[src/rtl/uart_pkg.sv]
// Shared UART definitions: transmit FSM encoding, parity selectors, line idle level.
// Also used by the receive path, so keep encodings stable.
package uart_pkg;

  typedef enum logic [2:0] {
    TX_IDLE   = 3'd0,
    TX_START  = 3'd1,
    TX_DATA   = 3'd2,
    TX_PARITY = 3'd3,
    TX_STOP   = 3'd4
  } tx_state_e;

  localparam logic PAR_EVEN  = 1'b0;
  localparam logic PAR_ODD   = 1'b1;
  localparam logic LINE_IDLE = 1'b1;

  // Bit counter width; a one-bit payload still needs a one-bit counter.
  function automatic int cnt_width(input int w);
    return (w > 1) ? $clog2(w) : 1;
  endfunction

endpackage

[src/rtl/tx_serializer.sv]
// Latched payload shift register plus bit counter for the UART transmitter.
// Load captures the word; each shift exposes the next bit, LSB first.
module tx_serializer
  import uart_pkg::*;
#(
  parameter int DATA_WIDTH = 8
) (
  input  logic                  i_clk,
  input  logic                  i_rst_n,
  input  logic                  i_load,
  input  logic [DATA_WIDTH-1:0] i_data,
  input  logic                  i_shift,
  output logic                  o_bit,
  output logic                  o_last
);

  localparam int CNT_W = cnt_width(DATA_WIDTH);

  logic [DATA_WIDTH-1:0] r_shift;
  logic [CNT_W-1:0]      r_cnt;

  // The counter loads all-ones so the shift that puts bit 0 on the line
  // wraps it to 0; from then on it equals the index of the bit on the line.
  always_ff @(posedge i_clk or negedge i_rst_n) begin
    if (!i_rst_n) begin
      r_shift <= '0;
      r_cnt   <= '0;
    end else if (i_load) begin
      r_shift <= i_data;
      r_cnt   <= '1;
    end else if (i_shift) begin
      r_shift <= r_shift >> 1;
      r_cnt   <= r_cnt + CNT_W'(1);
    end
  end

  assign o_bit  = r_shift[0];
  assign o_last = (r_cnt == CNT_W'(DATA_WIDTH - 1));

endmodule

[src/rtl/uart_tx.sv]
// UART transmitter: start, LSB-first data, optional parity (UART_TX_PARITY_EN), stop; one bit per CLK.
// Outputs registered, start bit appears the edge a request is accepted; requests while busy are dropped.
module uart_tx
  import uart_pkg::*;
#(
  parameter int DATA_WIDTH = 8
) (
  input  logic                  CLK,
  input  logic                  RST,
  input  logic [DATA_WIDTH-1:0] P_DATA,
  input  logic                  Data_Valid,
  input  logic                  PAR_EN,
  input  logic                  PAR_TYP,
  output logic                  TX_OUT,
  output logic                  busy
);

  tx_state_e r_state;
  tx_state_e w_next;
  logic      w_load;
  logic      w_shift;
  logic      w_bit;
  logic      w_last;
  logic      w_tx_next;
  logic      r_tx;
  logic      r_busy;

  tx_serializer #(
    .DATA_WIDTH(DATA_WIDTH)
  ) u_ser (
    .i_clk   (CLK),
    .i_rst_n (RST),
    .i_load  (w_load),
    .i_data  (P_DATA),
    .i_shift (w_shift),
    .o_bit   (w_bit),
    .o_last  (w_last)
  );

`ifdef UART_TX_PARITY_EN
  logic r_par_en;
  logic r_par_typ;
  logic r_par_acc;
  logic w_parity;

  // Parity accumulates over the latched bits as they go out on the line.
  always_ff @(posedge CLK or negedge RST) begin
    if (!RST) begin
      r_par_en  <= 1'b0;
      r_par_typ <= PAR_EVEN;
      r_par_acc <= 1'b0;
    end else if (w_load) begin
      r_par_en  <= PAR_EN;
      r_par_typ <= PAR_TYP;
      r_par_acc <= 1'b0;
    end else if (w_shift) begin
      r_par_acc <= r_par_acc ^ w_bit;
    end
  end

  assign w_parity = (r_par_typ == PAR_ODD) ? ~r_par_acc : r_par_acc;
`else
  logic w_unused;
  assign w_unused = PAR_EN ^ PAR_TYP;
`endif

  always_comb begin
    w_next    = r_state;
    w_load    = 1'b0;
    w_tx_next = LINE_IDLE;
    case (r_state)
      TX_IDLE: begin
        if (Data_Valid) begin
          w_next = TX_START;
          w_load = 1'b1;
        end
      end
      TX_START: w_next = TX_DATA;
      TX_DATA: begin
        if (w_last) begin
`ifdef UART_TX_PARITY_EN
          w_next = r_par_en ? TX_PARITY : TX_STOP;
`else
          w_next = TX_STOP;
`endif
        end
      end
`ifdef UART_TX_PARITY_EN
      TX_PARITY: w_next = TX_STOP;
`endif
      TX_STOP: w_next = TX_IDLE;
      default: w_next = TX_IDLE;
    endcase

    // Line value is chosen for the state being entered so it is registered in step.
    w_shift = (w_next == TX_DATA);
    case (w_next)
      TX_START:  w_tx_next = 1'b0;
      TX_DATA:   w_tx_next = w_bit;
`ifdef UART_TX_PARITY_EN
      TX_PARITY: w_tx_next = w_parity;
`endif
      default:   w_tx_next = LINE_IDLE;
    endcase
  end

  always_ff @(posedge CLK or negedge RST) begin
    if (!RST) begin
      r_state <= TX_IDLE;
      r_tx    <= LINE_IDLE;
      r_busy  <= 1'b0;
    end else begin
      r_state <= w_next;
      r_tx    <= w_tx_next;
      r_busy  <= (w_next != TX_IDLE);
    end
  end

  assign TX_OUT = r_tx;
  assign busy   = r_busy;

endmodule

[config.mk]
export PLATFORM = asap7
export DESIGN_NAME = uart_tx
export DESIGN_NICKNAME = d
export VERILOG_FILES = /design/src/rtl/uart_pkg.sv /design/src/rtl/tx_serializer.sv /design/src/rtl/uart_tx.sv
export SDC_FILE = /design/constraint.sdc
export NUM_CORES = 1
export LEC_CHECK = 0
export ABC_CLOCK_PERIOD_IN_PS = 360
export BUFFER_PORTS_ARGS = -buffer_cell BUFx4_ASAP7_75t_R
export CAP_MARGIN = 20
export CORE_MARGIN = 1
export CORE_UTILIZATION = 55
export CORNER = TC
export CTS_CLUSTER_DIAMETER = 5
export DETAILED_ROUTE_END_ITERATION = 8
export PLACE_DENSITY = 0.79
export SETUP_SLACK_MARGIN = 2.0
export SYNTH_ARGS = -nofsm -noshare
export SYNTH_HDL_FRONTEND = slang
export SYNTH_HIERARCHICAL = 1
export SYNTH_MINIMUM_KEEP_SIZE = 0
export SYNTH_SLANG_ARGS = --single-unit
[constraint.sdc]
# times in ps, capacitances in fF
create_clock -name CLK -period 360 [get_ports CLK]
set_clock_uncertainty 10 [all_clocks]
set_input_delay 18 -clock CLK [delete_from_list [all_inputs] [get_ports CLK]]
set_output_delay 18 -clock CLK [all_outputs]
set_load 2 [all_outputs]
======== Word level (Yosys, flattened, before mapping) ========
Index checks and enable logic that the tools add are counted.
storage, ports and cells
  register bits ........................... 16
  bits of input ports ..................... 13
  word-level logic and storage cells ...... 24
cells by class
  add/subtract/negate cells ............... 1
  equal/unequal tests ..................... 5
  mux-type cells .......................... 10
  reductions and logical operators ........ 3
operator list
  operator             count
  $mux 8               2
  $mux 3               4
  $pmux 3 s3           1
  $eq 3x1->1 const B   2
  $eq 3x2->1 const B   2
  $add 3x1->3 const B  1
  $eq 3x3->1 const B   1
  $logic_not 3->1      1
  $reduce_bool 3->1    1
  $mux 1               2
  $pmux 1 s2           1
  $reduce_bool 2->1    1

======== Longest topological paths before layout ========
Gate-level depths: netlist (run 1).
  depth in word-level cells ............... 6
  depth in mapped cells ................... 9

======== Hierarchy ========
The synthesis (run 1) kept the hierarchy.
modules (own cells, without submodules)
  module         instances  cells an instance  area an instance (sq um)  sequential area each (sq um)
  tx_serializer  1          58                 8.427                     4.170
  uart_tx        1          22                 3.295                     1.895

======== Least setup slack after synthesis (run 1) ========
No wires, ideal clock.
  kind .................................... register -> register
  start point ............................. register u_ser.r_cnt[0]
  end point ............................... register u_ser.r_shift[3]
  library setup time ...................... 8.4 ps
  arrival time ............................ 253.2 ps
  data required time ...................... 341.6 ps
  path slack .............................. 88.5 ps
  cell stages (with the launch flop) ...... 10
  buffers on the path ..................... 2
  period minus slack after synthesis ...... 271.5 ps
  path through ............................ DFFASRHQNx1 > OR3x1 > INVx1 > OR3x1 > AOI21x1 > BUFx6f > BUFx12f > NAND2x1 > OA211x2 > AO21x2
on the way
  word-level cells in the longest chain between the ends .. 5
RTL lines
  what                         RTL line             source
  start: declaration           tx_serializer.sv:20  logic [CNT_W-1:0] r_cnt;
  start signal: assignment     tx_serializer.sv:33  r_cnt <= r_cnt + CNT_W'(1);
  $eq 3x3->1                   tx_serializer.sv:38  assign o_last = (r_cnt == CNT_W'(DATA_WIDTH - 1));
  net w_last                   uart_tx.sv:23        logic w_last;
  $mux 3                       uart_tx.sv:80        if (w_last) begin
  $pmux 3 s3                   uart_tx.sv:71        case (r_state)
  net w_next[1]                uart_tx.sv:19        tx_state_e w_next;
  $eq 3x2->1                   uart_tx.sv:96        w_shift = (w_next == TX_DATA);
  $reduce_bool 2->1 (no line)  --
  end signal: assignment       tx_serializer.sv:29  r_shift <= i_data;
  end signal: assignment       tx_serializer.sv:32  r_shift <= r_shift >> 1;
  end: declaration             tx_serializer.sv:19  logic [DATA_WIDTH-1:0] r_shift;
The timed path passes the listed nets, and every way through them passes these cells.
A chain may end at the register's enable or synchronous reset.

======== Final worst setup path (run 1) ========
Ends and elaborated chain as after synthesis.

==> PnR_summary.wiki, run 1 <==
{| class="wikitable"
! Metric !! Value
|-
| Endpoint of the worst setup timing path || u_ser/r_shift[3]$_DFFE_PN0P_
|-
| Sum of net half-perimeters after detailed placement || 128 um
|-
| Logic depth of the worst register-to-register path || 8
|-
| Worst min path class || input pin to async pin
|-
| Aggregate global-route resource usage || 6.11%
|-
| CTS tree || built
|-
| Startpoint type of the worst setup path || register
|-
| Die width || 6.62 um
|-
| Clock transition at the register clock pins on the worst setup and hold paths after CTS || 29 ps
|-
| Power density over the cells || 18,700 mW/mm^2
|-
| Worst reg2reg startpoint || u_ser/r_cnt[0]$_DFFE_PN0P_
|-
| Worst-case setup slack after placement || 55.8 ps
|-
| Clock sinks || 16
|-
| Inserted Diodes || 0
|-
| Final estimated routing congestion in global placement || 0.480
|-
| Footprint of the multi-input gates || 4.33 um^2
|-
| Drc violations || 0
|-
| Initial core utilization || 59.1%
|-
| Fin Hold WS || 2.94 ps
|-
| Buffer depth of the longest clock path || 2
|-
| Most frequent cell on the critical path || OR3x1
|-
| Number of distinct standard cells referenced by the synthesized netlist || 24
|-
| Cell taking the most area after synthesis || DFFASRHQNx1
|-
| H-tree levels || 1
|-
| Maximum clock rate || 3.23 GHz
|-
| Number of vias per cell after detailed routing || 5.31
|-
| Total standard cell area after synthesis || 11.7 um^2
|-
| Endpoint of the worst register-to-register path || u_ser/r_shift[3]$_DFFE_PN0P_
|-
| Die Y || 6.62 um
|-
| Power, Total || 285 uW
|-
| Critical path capture point type || register
|-
| Slowest cell delay on critical path || 76 ps
|-
| Slew Viols, Final || 0
|-
| CP Class || register to register
|-
| Boundary Pins || 15
|-
| PnR worst setup slack || 50.2 ps
|-
| Total vias in the final route || 796
|-
| Share of the clock period used by the worst path || 86.0%
|-
| Fillers || 106
|-
| WP depth || 8
|-
| Maximum number of pins on one net before global-route repair || 17
|-
| Number of global-route vias before repair || 821
|-
| Routed Antenna Nets || 0
|-
| Required time of the critical path || 390 ps
|-
| Routed length on M4 || 16 um
|-
| Setup tns final || 0 ps
|-
| Routed WL || 186 um
|-
| Most used DFF post-synth || DFFASRHQNx1
|-
| Unrepaired setup endpoints after global routing || false
|-
| Tightest slew margin relative to the limit || 74.2%
|-
| Family with the most delay on the worst path || compound AO/OA/AOI/OAI gates
|-
| Post-route minimum period || 310 ps
|-
| Cell with the largest stage delay on the worst path || DFFASRHQNx1
|-
| Routed wl M3 || 102 um
|-
| Run status || finished, final reports clean
|-
| Buffer count from post-CTS setup fixing || 0
|-
| First-pass GRT wire length || 330 um
|-
| Critical path, cell by cell || OR3x1 > INVx1 > OR3x1 > AOI21x1 > BUFx3 > NAND2x1 > OA211x2 > AO21x2
|-
| Sequential fraction of the synthesis area || 51.7%
|-
| Buffer cell driving the clock tree root || BUFx2
|-
| Nets@finish || 132
|-
| Final Hold Fails || 0
|-
| Top-area cell type share of the netlist area || 51.7%
|-
| Input/output buffers || 12
|-
| First-pass iteration count of the detailed router || 3
|-
| Synth top area cells || DFFASRHQNx1 (52%), OA211x2 (8.0%), NAND2x1 (6.7%)
|-
| Flops & latches, synth || 16
|-
| Max-cap check violation count || 0
|-
| Setup crit start || u_ser/r_cnt[0]$_DFFE_PN0P_
|-
| Number of DRC violations after detailed-routing iteration 0 || 41
|-
| Clock buffer count from CTS || 3
|-
| Cells after Synth || 80
|-
| Static Leak || 9.54 nW
|-
| Mean instance size in the synthesized netlist || 0.147 um^2
|-
| Top fanout value on the critical path || 10
|-
| Area Growth Syn to Fin || 29.9%
|-
| Number of core rows || 16
|-
| Minimum setup slack among reg-to-reg paths || 50 ps
|-
| Core area || 19.8 um^2
|-
| Proportion of register bits with asynchronous set or reset after synthesis || 100%
|-
| Final setup viols || 0
|-
| Post-layout util || 76.8%
|-
| Syn. warnings || 33
|-
| Largest vdd supply drop || 5730 uV
|-
| Overflow after GRT || 0
|-
| Arrival time at the worst endpoint || 339 ps
|-
| Fraction of layout instances using a drive strength above 1 || 38.1%
|-
| WL M2 || 61 um
|-
| Crit path buf inv count || 2
|-
| Sequential cell area || 6.07 um^2
|-
| Detailed-route wire length per cell || 1.24 um
|-
| Worst Max-Slew Pin Slew || 82.7 ps
|-
| Skew-Pair Late Insertion Delay || 43 ps
|-
| DIE AREA || 43.8 um^2
|}
## power by group
| part | switching [mW] | total, mW | internal [mW] |
|---|---|---|---|
| logic | 0.0643 | 0.142 | 0.0776 |
| registers | 0.0206 | 0.109 | 0.0883 |
| clock network | 0.0164 | 0.0342 | 0.0179 |
| total | 0.101 | 0.285 | 0.184 |
## layer usage
metal	up-vias	part of all wire [%]	track usage (%)
M1	322	-	-
M2	426	33	11.0
M3	40	55	13.8
M4	8	8.6	2.45
M5	0	3.2	2.41
M6	0	0	0
M7	-	0	0
## Yosys cell counts (2+ instances only)
cell type and count:
DFFASRHQNx1 16, INVx1 13, NAND2x1 9, OA211x2 8, AO21x1 7, OR3x1 4
AO21x2 2, INVx2 2, OAI21x1 2, OR2x2 2, TIEHIx1 2
## worst register-to-register path, delay by kind of cell, from the launching register on
family	cells	stage delay, ps
compound gates	3	103
buf+inv	2	54
flops	1	76
simple gates	3	64
## worst min path at each step
| stage | from | endpoint | slack (ps) |
|---|---|---|---|
| 2_1_floorplan | RST | TX_OUT$_DFF_PN1_ | -19 |
| 3_3_place_gp | RST | u_ser/r_shift[2]$_DFFE_PN0P_ | 16 |
| 3_5_place_dp | RST | u_ser/r_shift[1]$_DFFE_PN0P_ | 16 |
| 4_1_cts | RST | r_state[2]$_DFF_PN0_ | 4 |
| 5_1_grt | P_DATA[6] | u_ser/r_shift[6]$_DFFE_PN0P_ | 1 |
| 6_report | RST | r_state[2]$_DFF_PN0_ | 3 |
## stage by stage
step	instances	instance area, um^2
floorplan	94	12.3
global placement	136	14.1
detailed placement	136	14.1
CTS	150	15.2
global route	150	15.2
finish	150	15.2
## state kept, by name, indices dropped and copies added (netlist names)
name,flops
busy,1
TX_OUT,1
u_ser/r_shift,8
r_state,3
u_ser/r_cnt,3
## cells by family after synthesis
family                 Yosys count  synth area share (%)
flip-flops                      16                  51.7
other                            2                 0.746
buffers and inverters           19                  10.6
AND/OR/NAND/NOR                 21                  16.5
AO/OA/AOI/OAI                   21                  19.0
XOR/XNOR                         1                  1.37
## timing repair
item                      4_1_cts  5_1_grt
hold buffers                   10        0
hold endpoints to repair       24        0
gates resized for setup         0        0
## layout by cell type (no fill, tap or decap), drive strengths merged
cell / n
AND3: 1
AND4: 2
AO21: 9
AO22: 1
AOI21: 1
BUF: 27
DFFASRHQN: 16
INV: 16
NAND2: 9
NOR2: 1
OA211: 8
OAI21: 2
OR2: 2
OR3: 4
OR4: 1
OR5: 1
TIEHI: 16
XOR2: 1
## cell type report
class                           instances  share of cell area (%)
Sequential cell                        16                    39.8
Multi-Input combinational cell         43                    28.4
Timing Repair Buffer                   23                    13.4
Tap cell                               32                    6.13
Inverter                               16                    4.98
Tie cell                               16                    4.60
Clock buffer                            4                    2.59
Note: power is estimated with default switching activity, not from simulation.
==> inputs of run 2 (changes only) <==
==> config.mk (replaced) <==
export PLATFORM = asap7
export DESIGN_NAME = uart_tx
export DESIGN_NICKNAME = d
export VERILOG_FILES = /design/src/rtl/uart_pkg.sv /design/src/rtl/tx_serializer.sv /design/src/rtl/uart_tx.sv
export SDC_FILE = /design/constraint.sdc
export NUM_CORES = 1
export LEC_CHECK = 0
export BUFFER_PORTS_ARGS = -buffer_cell BUFx4_ASAP7_75t_R
export CAP_MARGIN = 20
export CORE_MARGIN = 1
export CORE_UTILIZATION = 49
export CORNER = TC
export CTS_CLUSTER_DIAMETER = 5
export DETAILED_ROUTE_END_ITERATION = 8
export PLACE_DENSITY = 0.75
export SETUP_SLACK_MARGIN = 2.0
export SYNTH_ARGS = -nofsm -noshare
export SYNTH_HDL_FRONTEND = slang
export SYNTH_SLANG_ARGS = --single-unit
==> constraint.sdc (replaced) <==
# times in ps, capacitances in fF
create_clock -name CLK -period 270 [get_ports CLK]
set_clock_uncertainty 10 [all_clocks]
set_input_delay 13.5 -clock CLK [delete_from_list [all_inputs] [get_ports CLK]]
set_output_delay 13.5 -clock CLK [all_outputs]
set_load 2 [all_outputs]
==> run 2 against run 1 <==
  * Critical path depth fell by 3
  * Area after synthesis fell by 0.99%
  * Utilization fell by 6.2 points
  * Non-clock buffer count rose by 5
  * Via count fell by 0.50%
  * Combinational power rose by 63%
  * Die area rose by 7.7%
  * Critical endpoint is now u_ser.r_shift[2]$_DFFE_PN0P_
  * Hold slack got worse by 0.85 ps
  * Final cell count fell by 3.3%
  * First-iteration DRC count fell by 71%
==> PnR_summary.wiki, run 2 <==
{| class="wikitable"
! Metric !! Value
|-
| Routed WL || 183 um
|-
| H-tree levels || 1
|-
| Buffer cell driving the clock tree root || BUFx2
|-
| Commonest cells in the synthesized netlist || DFFASRHQNx1 (16), AO21x1 (9), AND2x2 (8)
|-
| Maximum number of pins on one net before global-route repair || 23
|-
| Fin Hold WS || 2.09 ps
|-
| Core area || 22.1 um^2
|-
| Worst-case setup slack after placement || 24.6 ps
|-
| Routed Antenna Nets || 0
|-
| Tightest slew margin relative to the limit || 78.4%
|-
| Buffer depth of the longest clock path || 2
|-
| Post-route minimum period || 248 ps
|-
| Number of distinct standard cells referenced by the synthesized netlist || 22
|-
| First-pass iteration count of the detailed router || 2
|-
| Final estimated routing congestion in global placement || 0.495
|-
| Required time of the critical path || 299 ps
|-
| Number of vias per cell after detailed routing || 5.46
|-
| DIE AREA || 47.1 um^2
|-
| Drc violations || 0
|-
| Inserted Diodes || 0
|-
| Flops & latches, synth || 16
|-
| PnR worst setup slack || 21.7 ps
|-
| Boundary Pins || 15
|-
| Max-cap check violation count || 0
|-
| CP Class || register to register
|-
| Sequential fraction of the synthesis area || 52.3%
|-
| Die Y || 6.87 um
|-
| Sum of net half-perimeters after detailed placement || 136 um
|-
| Final Hold Fails || 0
|-
| Cell taking the most area after synthesis || DFFASRHQNx1
|-
| Top Registers || u_ser.r_shift: 8 flops, r_state: 3 flops, u_ser.r_cnt: 3 flops
|-
| Input/output buffers || 12
|-
| Largest Register || u_ser.r_shift
|-
| Fillers || 119
|-
| Number of standard cells in the final layout excluding fillers || 145
|-
| Static Leak || 9.26 nW
|-
| First-pass GRT wire length || 330 um
|-
| Run status || finished, final reports clean
|-
| Nets@finish || 126
|-
| Skew-Pair Late Insertion Delay || 43 ps
|-
| Power density over the cells || 26,700 mW/mm^2
|-
| Initial core utilization || 52.6%
|-
| Number of DRC violations after detailed-routing iteration 0 || 12
|-
| Power, Total || 415 uW
|-
| Area Growth Syn to Fin || 34.2%
|-
| Share of the clock period used by the worst path || 92.0%
|-
| Top-area cell type share of the netlist area || 52.3%
|-
| Aggregate global-route resource usage || 5.25%
|-
| Most common cell in the netlist || DFFASRHQNx1
|-
| Number of global-route vias before repair || 802
|-
| Detailed-route wire length per cell || 1.26 um
|-
| Number of flip-flops in the largest register || 8
|-
| Overflow after GRT || 0
|-
| Worst Max-Slew Pin Slew || 69.0 ps
|-
| Clock sinks || 16
|-
| Fraction of layout instances using a drive strength above 1 || 37.8%
|-
| Startpoint type of the worst setup path || register
|-
| Synth top area cells || DFFASRHQNx1 (52%), AOI221x1 (12%), AO21x1 (6.8%)
|-
| Top fanout value on the critical path || 6
|-
| Maximum clock rate || 4.03 GHz
|-
| Total vias in the final route || 792
|-
| Number of placed cells counting well taps || 130
|-
| Unrepaired setup endpoints after global routing || false
|-
| CTS tree || built
|-
| Number of core rows || 17
|-
| Top library cells by usage in the layout, fill and taps aside || DFFASRHQNx1 (16), TIEHIx1 (16), BUFx2 (15)
|-
| Arrival time at the worst endpoint || 278 ps
|-
| Worst min path class || input pin to register
|-
| Clock transition at the register clock pins on the worst setup and hold paths after CTS || 26 ps
|-
| Total standard cell area after synthesis || 11.6 um^2
|-
| Largest vdd supply drop || 8940 uV
|-
| Clock buffer count from CTS || 3
|-
| Syn. warnings || 1
|-
| Die width || 6.87 um
|-
| Slew Viols, Final || 0
|-
| Cells after Synth || 69
|-
| Mean instance size in the synthesized netlist || 0.168 um^2
|-
| Most used DFF post-synth || DFFASRHQNx1
|-
| Final setup viols || 0
|-
| Critical path capture point type || register
|-
| Setup tns final || 0 ps
|-
| Proportion of register bits with asynchronous set or reset after synthesis || 100%
|}
[run 2: cells by family after synthesis]
family                    after synthesis  share of synthesized area (%)
xor gates and xnor gates                1                           1.38
buffers and inverters                  11                           6.28
and+or+nand+nor                        20                           16.3
AOI/OAI and AO/OA                      20                           23.4
other                                   1                          0.377
DFF                                    16                           52.3
[run 2: worst max-delay path, stage by stage (launching register included)]
cell	delay, ps
DFFASRHQNx1	80
OR4x1	50
NAND3x1	26
BUFx3	32
AOI221x1	20
AO21x1	26
[run 2: cell type report]
cell class              instances  area, um^2  area share, %
well taps                      34       0.991           6.37
tie cells                      16       0.700           4.49
multi-input cells              41        4.77           30.6
repair buffers                 28        2.51           16.1
clock buffers                   3       0.219           1.40
flip-flops and latches         16        6.07           39.0
inverters                       7       0.321           2.06
[run 2: per-layer routing]
metal,track usage [%],up-vias,wire [um]
M2,11.6,428,73
M6,0,0,0
M4,1.72,11,12
M1,-,315,-
M5,2.54,0,8
M3,10.0,38,89
M7,0,-,0
[run 2: power by group]
part           leakage, nW  internal (mW)  switching, mW
logic                 6.21          0.123          0.109
clock network        0.205         0.0116         0.0203
registers             2.85          0.123         0.0288
total                 9.26          0.257          0.159
[run 2: repair_timing]
| action | CTS | global route |
|---|---|---|
| endpoints found under the hold margin | 24 | 1 |
| setup endpoints to repair | 0 | 0 |
| hold buffers | 11 | 1 |
| resized for setup | 0 | 0 |
| setup buffers | 0 | 0 |
[run 2: final timing paths]
path | startpoint | endpoint | slack (ps) | depth (start not counted)
max | r_state[1]$_DFF_PN0_ | u_ser.r_shift[2]$_DFFE_PN0P_ | 22 | 5
min | P_DATA[1] | u_ser.r_shift[1]$_DFFE_PN0P_ | 2 | 3
max reg2reg | r_state[1]$_DFF_PN0_ | u_ser.r_shift[2]$_DFFE_PN0P_ | 22 | 5
min reg2reg | u_ser.r_shift[0]$_DFFE_PN0P_ | TX_OUT$_DFF_PN1_ | 48 | 1
max in group asynchronous | RST | TX_OUT$_DFF_PN1_ | 192 | 4
min in group asynchronous | RST | r_state[0]$_DFF_PN0_ | 15 | 4
[run 2: per-stage QoR]
stage | utilization (%) | area, um^2
2_1_floorplan | - | 12.3
3_3_place_gp | 65.6 | 14.5
3_5_place_dp | 65.6 | 14.5
4_1_cts | 70.3 | 15.5
5_1_grt | 70.6 | 15.6
6_report | 70.6 | 15.6
==> inputs of run 3 (changes only) <==
--- a/config.mk
+++ b/config.mk
@@ -16,4 +16,6 @@
 export SETUP_SLACK_MARGIN = 2.0
 export SYNTH_ARGS = -nofsm -noshare
 export SYNTH_HDL_FRONTEND = slang
+export SYNTH_HIERARCHICAL = 1
+export SYNTH_MINIMUM_KEEP_SIZE = 0
 export SYNTH_SLANG_ARGS = --single-unit
==> run 3 against run 2 <==
  * Setup slack got worse by 11 ps
  * Power fell by 4.5%
  * Highest routed layer unchanged
  * Fmax fell by 4.3%
  * Global-route usage barely moved
  * Utilization rose by 1.9 points
  * Hold slack got worse by 2.1 ps
  * Non-clock buffer count rose by 6
  * The run now ends with negative hold slack unresolved
  * Die area rose by 0.73%
==> PnR_summary.wiki, run 3 (synthesis gave the netlist of run 1 again) <==
{| class="wikitable"
! Metric !! Value
|-
| Power density over the cells || 24,500 mW/mm^2
|-
| Number of flip-flops in the largest register || 8
|-
| Area Growth Syn to Fin || 37.9%
|-
| Max-cap check violation count || 0
|-
| Number of DRC violations after detailed-routing iteration 0 || 5
|-
| Worst-case setup slack after placement || 11.4 ps
|-
| Worst Max-Slew Pin Slew || 72.0 ps
|-
| Final setup viols || 0
|-
| Input/output buffers || 12
|-
| Overflow after GRT || 0
|-
| Number of core rows || 17
|-
| Boundary Pins || 15
|-
| CP Class || register to register
|-
| Drc violations || 0
|-
| Slew Viols, Final || 0
|-
| Initial core utilization || 52.5%
|-
| Setup tns final || 0 ps
|-
| Fin Hold WS || -0.0250 ps
|-
| Total vias in the final route || 847
|-
| Top Registers || u_ser/r_shift: 8 flops, r_state: 3 flops, u_ser/r_cnt: 3 flops
|-
| Aggregate global-route resource usage || 5.30%
|-
| Die width || 6.89 um
|-
| Clock buffer count from CTS || 3
|-
| Top fanout value on the critical path || 8
|-
| Tightest slew margin relative to the limit || 77.5%
|-
| Largest Register || u_ser/r_shift
|-
| First-pass iteration count of the detailed router || 2
|-
| H-tree levels || 1
|-
| Sum of net half-perimeters after detailed placement || 132 um
|-
| Die Y || 6.89 um
|-
| Violated checks || negative hold slack
|-
| Worst min path class || input pin to async pin
|-
| Post-route minimum period || 260 ps
|-
| Run status || finished with violations
|-
| Fillers || 118
|-
| Inserted Diodes || 0
|-
| Routed Antenna Nets || 0
|-
| Minimum setup slack among reg-to-reg paths || 10 ps
|-
| Arrival time at the worst endpoint || 289 ps
|-
| Startpoint type of the worst setup path || register
|-
| Footprint of the multi-input gates || 4.33 um^2
|-
| Fraction of layout instances using a drive strength above 1 || 43.8%
|-
| Final estimated routing congestion in global placement || 0.479
|-
| Critical path capture point type || register
|-
| Maximum clock rate || 3.85 GHz
|-
| Maximum number of pins on one net before global-route repair || 17
|-
| Detailed-route wire length per cell || 1.12 um
|-
| Number of global-route vias before repair || 840
|-
| Share of the clock period used by the worst path || 96.1%
|-
| Sequential cell area || 6.07 um^2
|-
| Static Leak || 10.9 nW
|-
| First-pass GRT wire length || 337 um
|-
| Core area || 22.3 um^2
|-
| Post-layout util || 72.5%
|-
| PnR worst setup slack || 10.5 ps
|-
| CTS tree || built
|-
| Routed WL || 182 um
|-
| Top library cells by usage in the layout, fill and taps aside || DFFASRHQNx1 (16), TIEHIx1 (16), BUFx2 (15)
|-
| Largest vdd supply drop || 10,700 uV
|-
| DIE AREA || 47.5 um^2
|-
| Clock transition at the register clock pins on the worst setup and hold paths after CTS || 27 ps
|-
| Unrepaired setup endpoints after global routing || false
|-
| Buffer cell driving the clock tree root || BUFx2
|-
| Skew-Pair Late Insertion Delay || 42 ps
|-
| Nets@finish || 143
|-
| Required time of the critical path || 299 ps
|-
| Number of vias per cell after detailed routing || 5.23
|-
| Final Hold Fails || 1
|-
| Buffer depth of the longest clock path || 2
|-
| Clock sinks || 16
|}
-- run 3: changes by cell type in the layout (fill, tap and decap cells not counted), moves of 2 or more --
| cell | before | now |
|---|---|---|
| OR2x2 | 0 | 2 |
| AOI221x1 | 7 | 0 |
| AND3x1 | 2 | 0 |
| INVx1 | 6 | 12 |
| OA211x2 | 0 | 8 |
| AND2x2 | 8 | 0 |
| NAND2x1 | 1 | 9 |
| OAI21x1 | 0 | 2 |
| AO21x1 | 9 | 7 |
| AO21x2 | 0 | 2 |
| INVx2 | 1 | 3 |
| BUFx3 | 3 | 8 |
-- run 3: final cells by class --
class	count	area share [%]
well taps	34	6.13
tie cells	16	4.33
repair buffers	34	19.1
flip-flops and latches	16	37.5
clock buffers	3	1.35
multi-input cells	43	26.8
inverters	16	4.78
-- run 3: layer usage --
| layer | global-route usage [%] | wire, um | up-vias |
|---|---|---|---|
| M1 | - | - | 343 |
| M2 | 10.7 | 70 | 457 |
| M3 | 11.3 | 93 | 41 |
| M4 | 1.97 | 13 | 6 |
| M5 | 1.84 | 4 | 0 |
| M6 | 0 | 0 | 0 |
| M7 | 0 | 0 | - |
-- run 3: worst max-delay path: stages, from the launching register on --
cell,delay (ps)
DFFASRHQNx1,62
OR3x1,23
INVx2,9
OR3x1,28
AOI21x1,26
BUFx6f,29
NAND2x1,8
OA211x2,34
AO21x2,26
-- run 3: final timing paths --
| check | startpoint | endpoint | cells after the start |
|---|---|---|---|
| max in group asynchronous | RST | TX_OUT$_DFF_PN1_ | 3 |
| hold reg to reg | r_state[2]$_DFF_PN0_ | r_state[2]$_DFF_PN0_ | 1 |
| hold / removal | RST | u_ser/r_shift[2]$_DFFE_PN0P_ | 3 |
| setup / recovery | u_ser/r_cnt[2]$_DFFE_PN0P_ | u_ser/r_shift[3]$_DFFE_PN0P_ | 8 |
| min in group CLK | P_DATA[2] | u_ser/r_shift[2]$_DFFE_PN0P_ | 3 |
| setup reg to reg | u_ser/r_cnt[2]$_DFFE_PN0P_ | u_ser/r_shift[3]$_DFFE_PN0P_ | 8 |
-- run 3: through the flow --
stage / cells / power [mW] / area, um^2
after floorplan: 94 / 0.326 / 12.3
final: 162 / 0.397 / 16.2
after global routing: 162 / 0.413 / 16.2
after detailed placement: 145 / 0.359 / 14.9
after CTS: 158 / 0.392 / 15.8
after global placement: 145 / 0.355 / 14.9
-- run 3: timing repair --
action,in CTS,in global routing
setup buffers,0,2
hold buffers,10,2
gates resized for setup,0,1
endpoints found under the setup margin,0,5
endpoints found under the hold margin,24,2
-- run 3: report_power, final --
| part | total (mW) | internal, mW | leakage (nW) | switching [mW] |
|---|---|---|---|---|
| sequential | 0.137 | 0.118 | 2.84 | 0.0192 |
| clock | 0.0313 | 0.0116 | 0.205 | 0.0197 |
| combinational | 0.228 | 0.129 | 7.83 | 0.0999 |
| total | 0.397 | 0.258 | 10.9 | 0.139 |
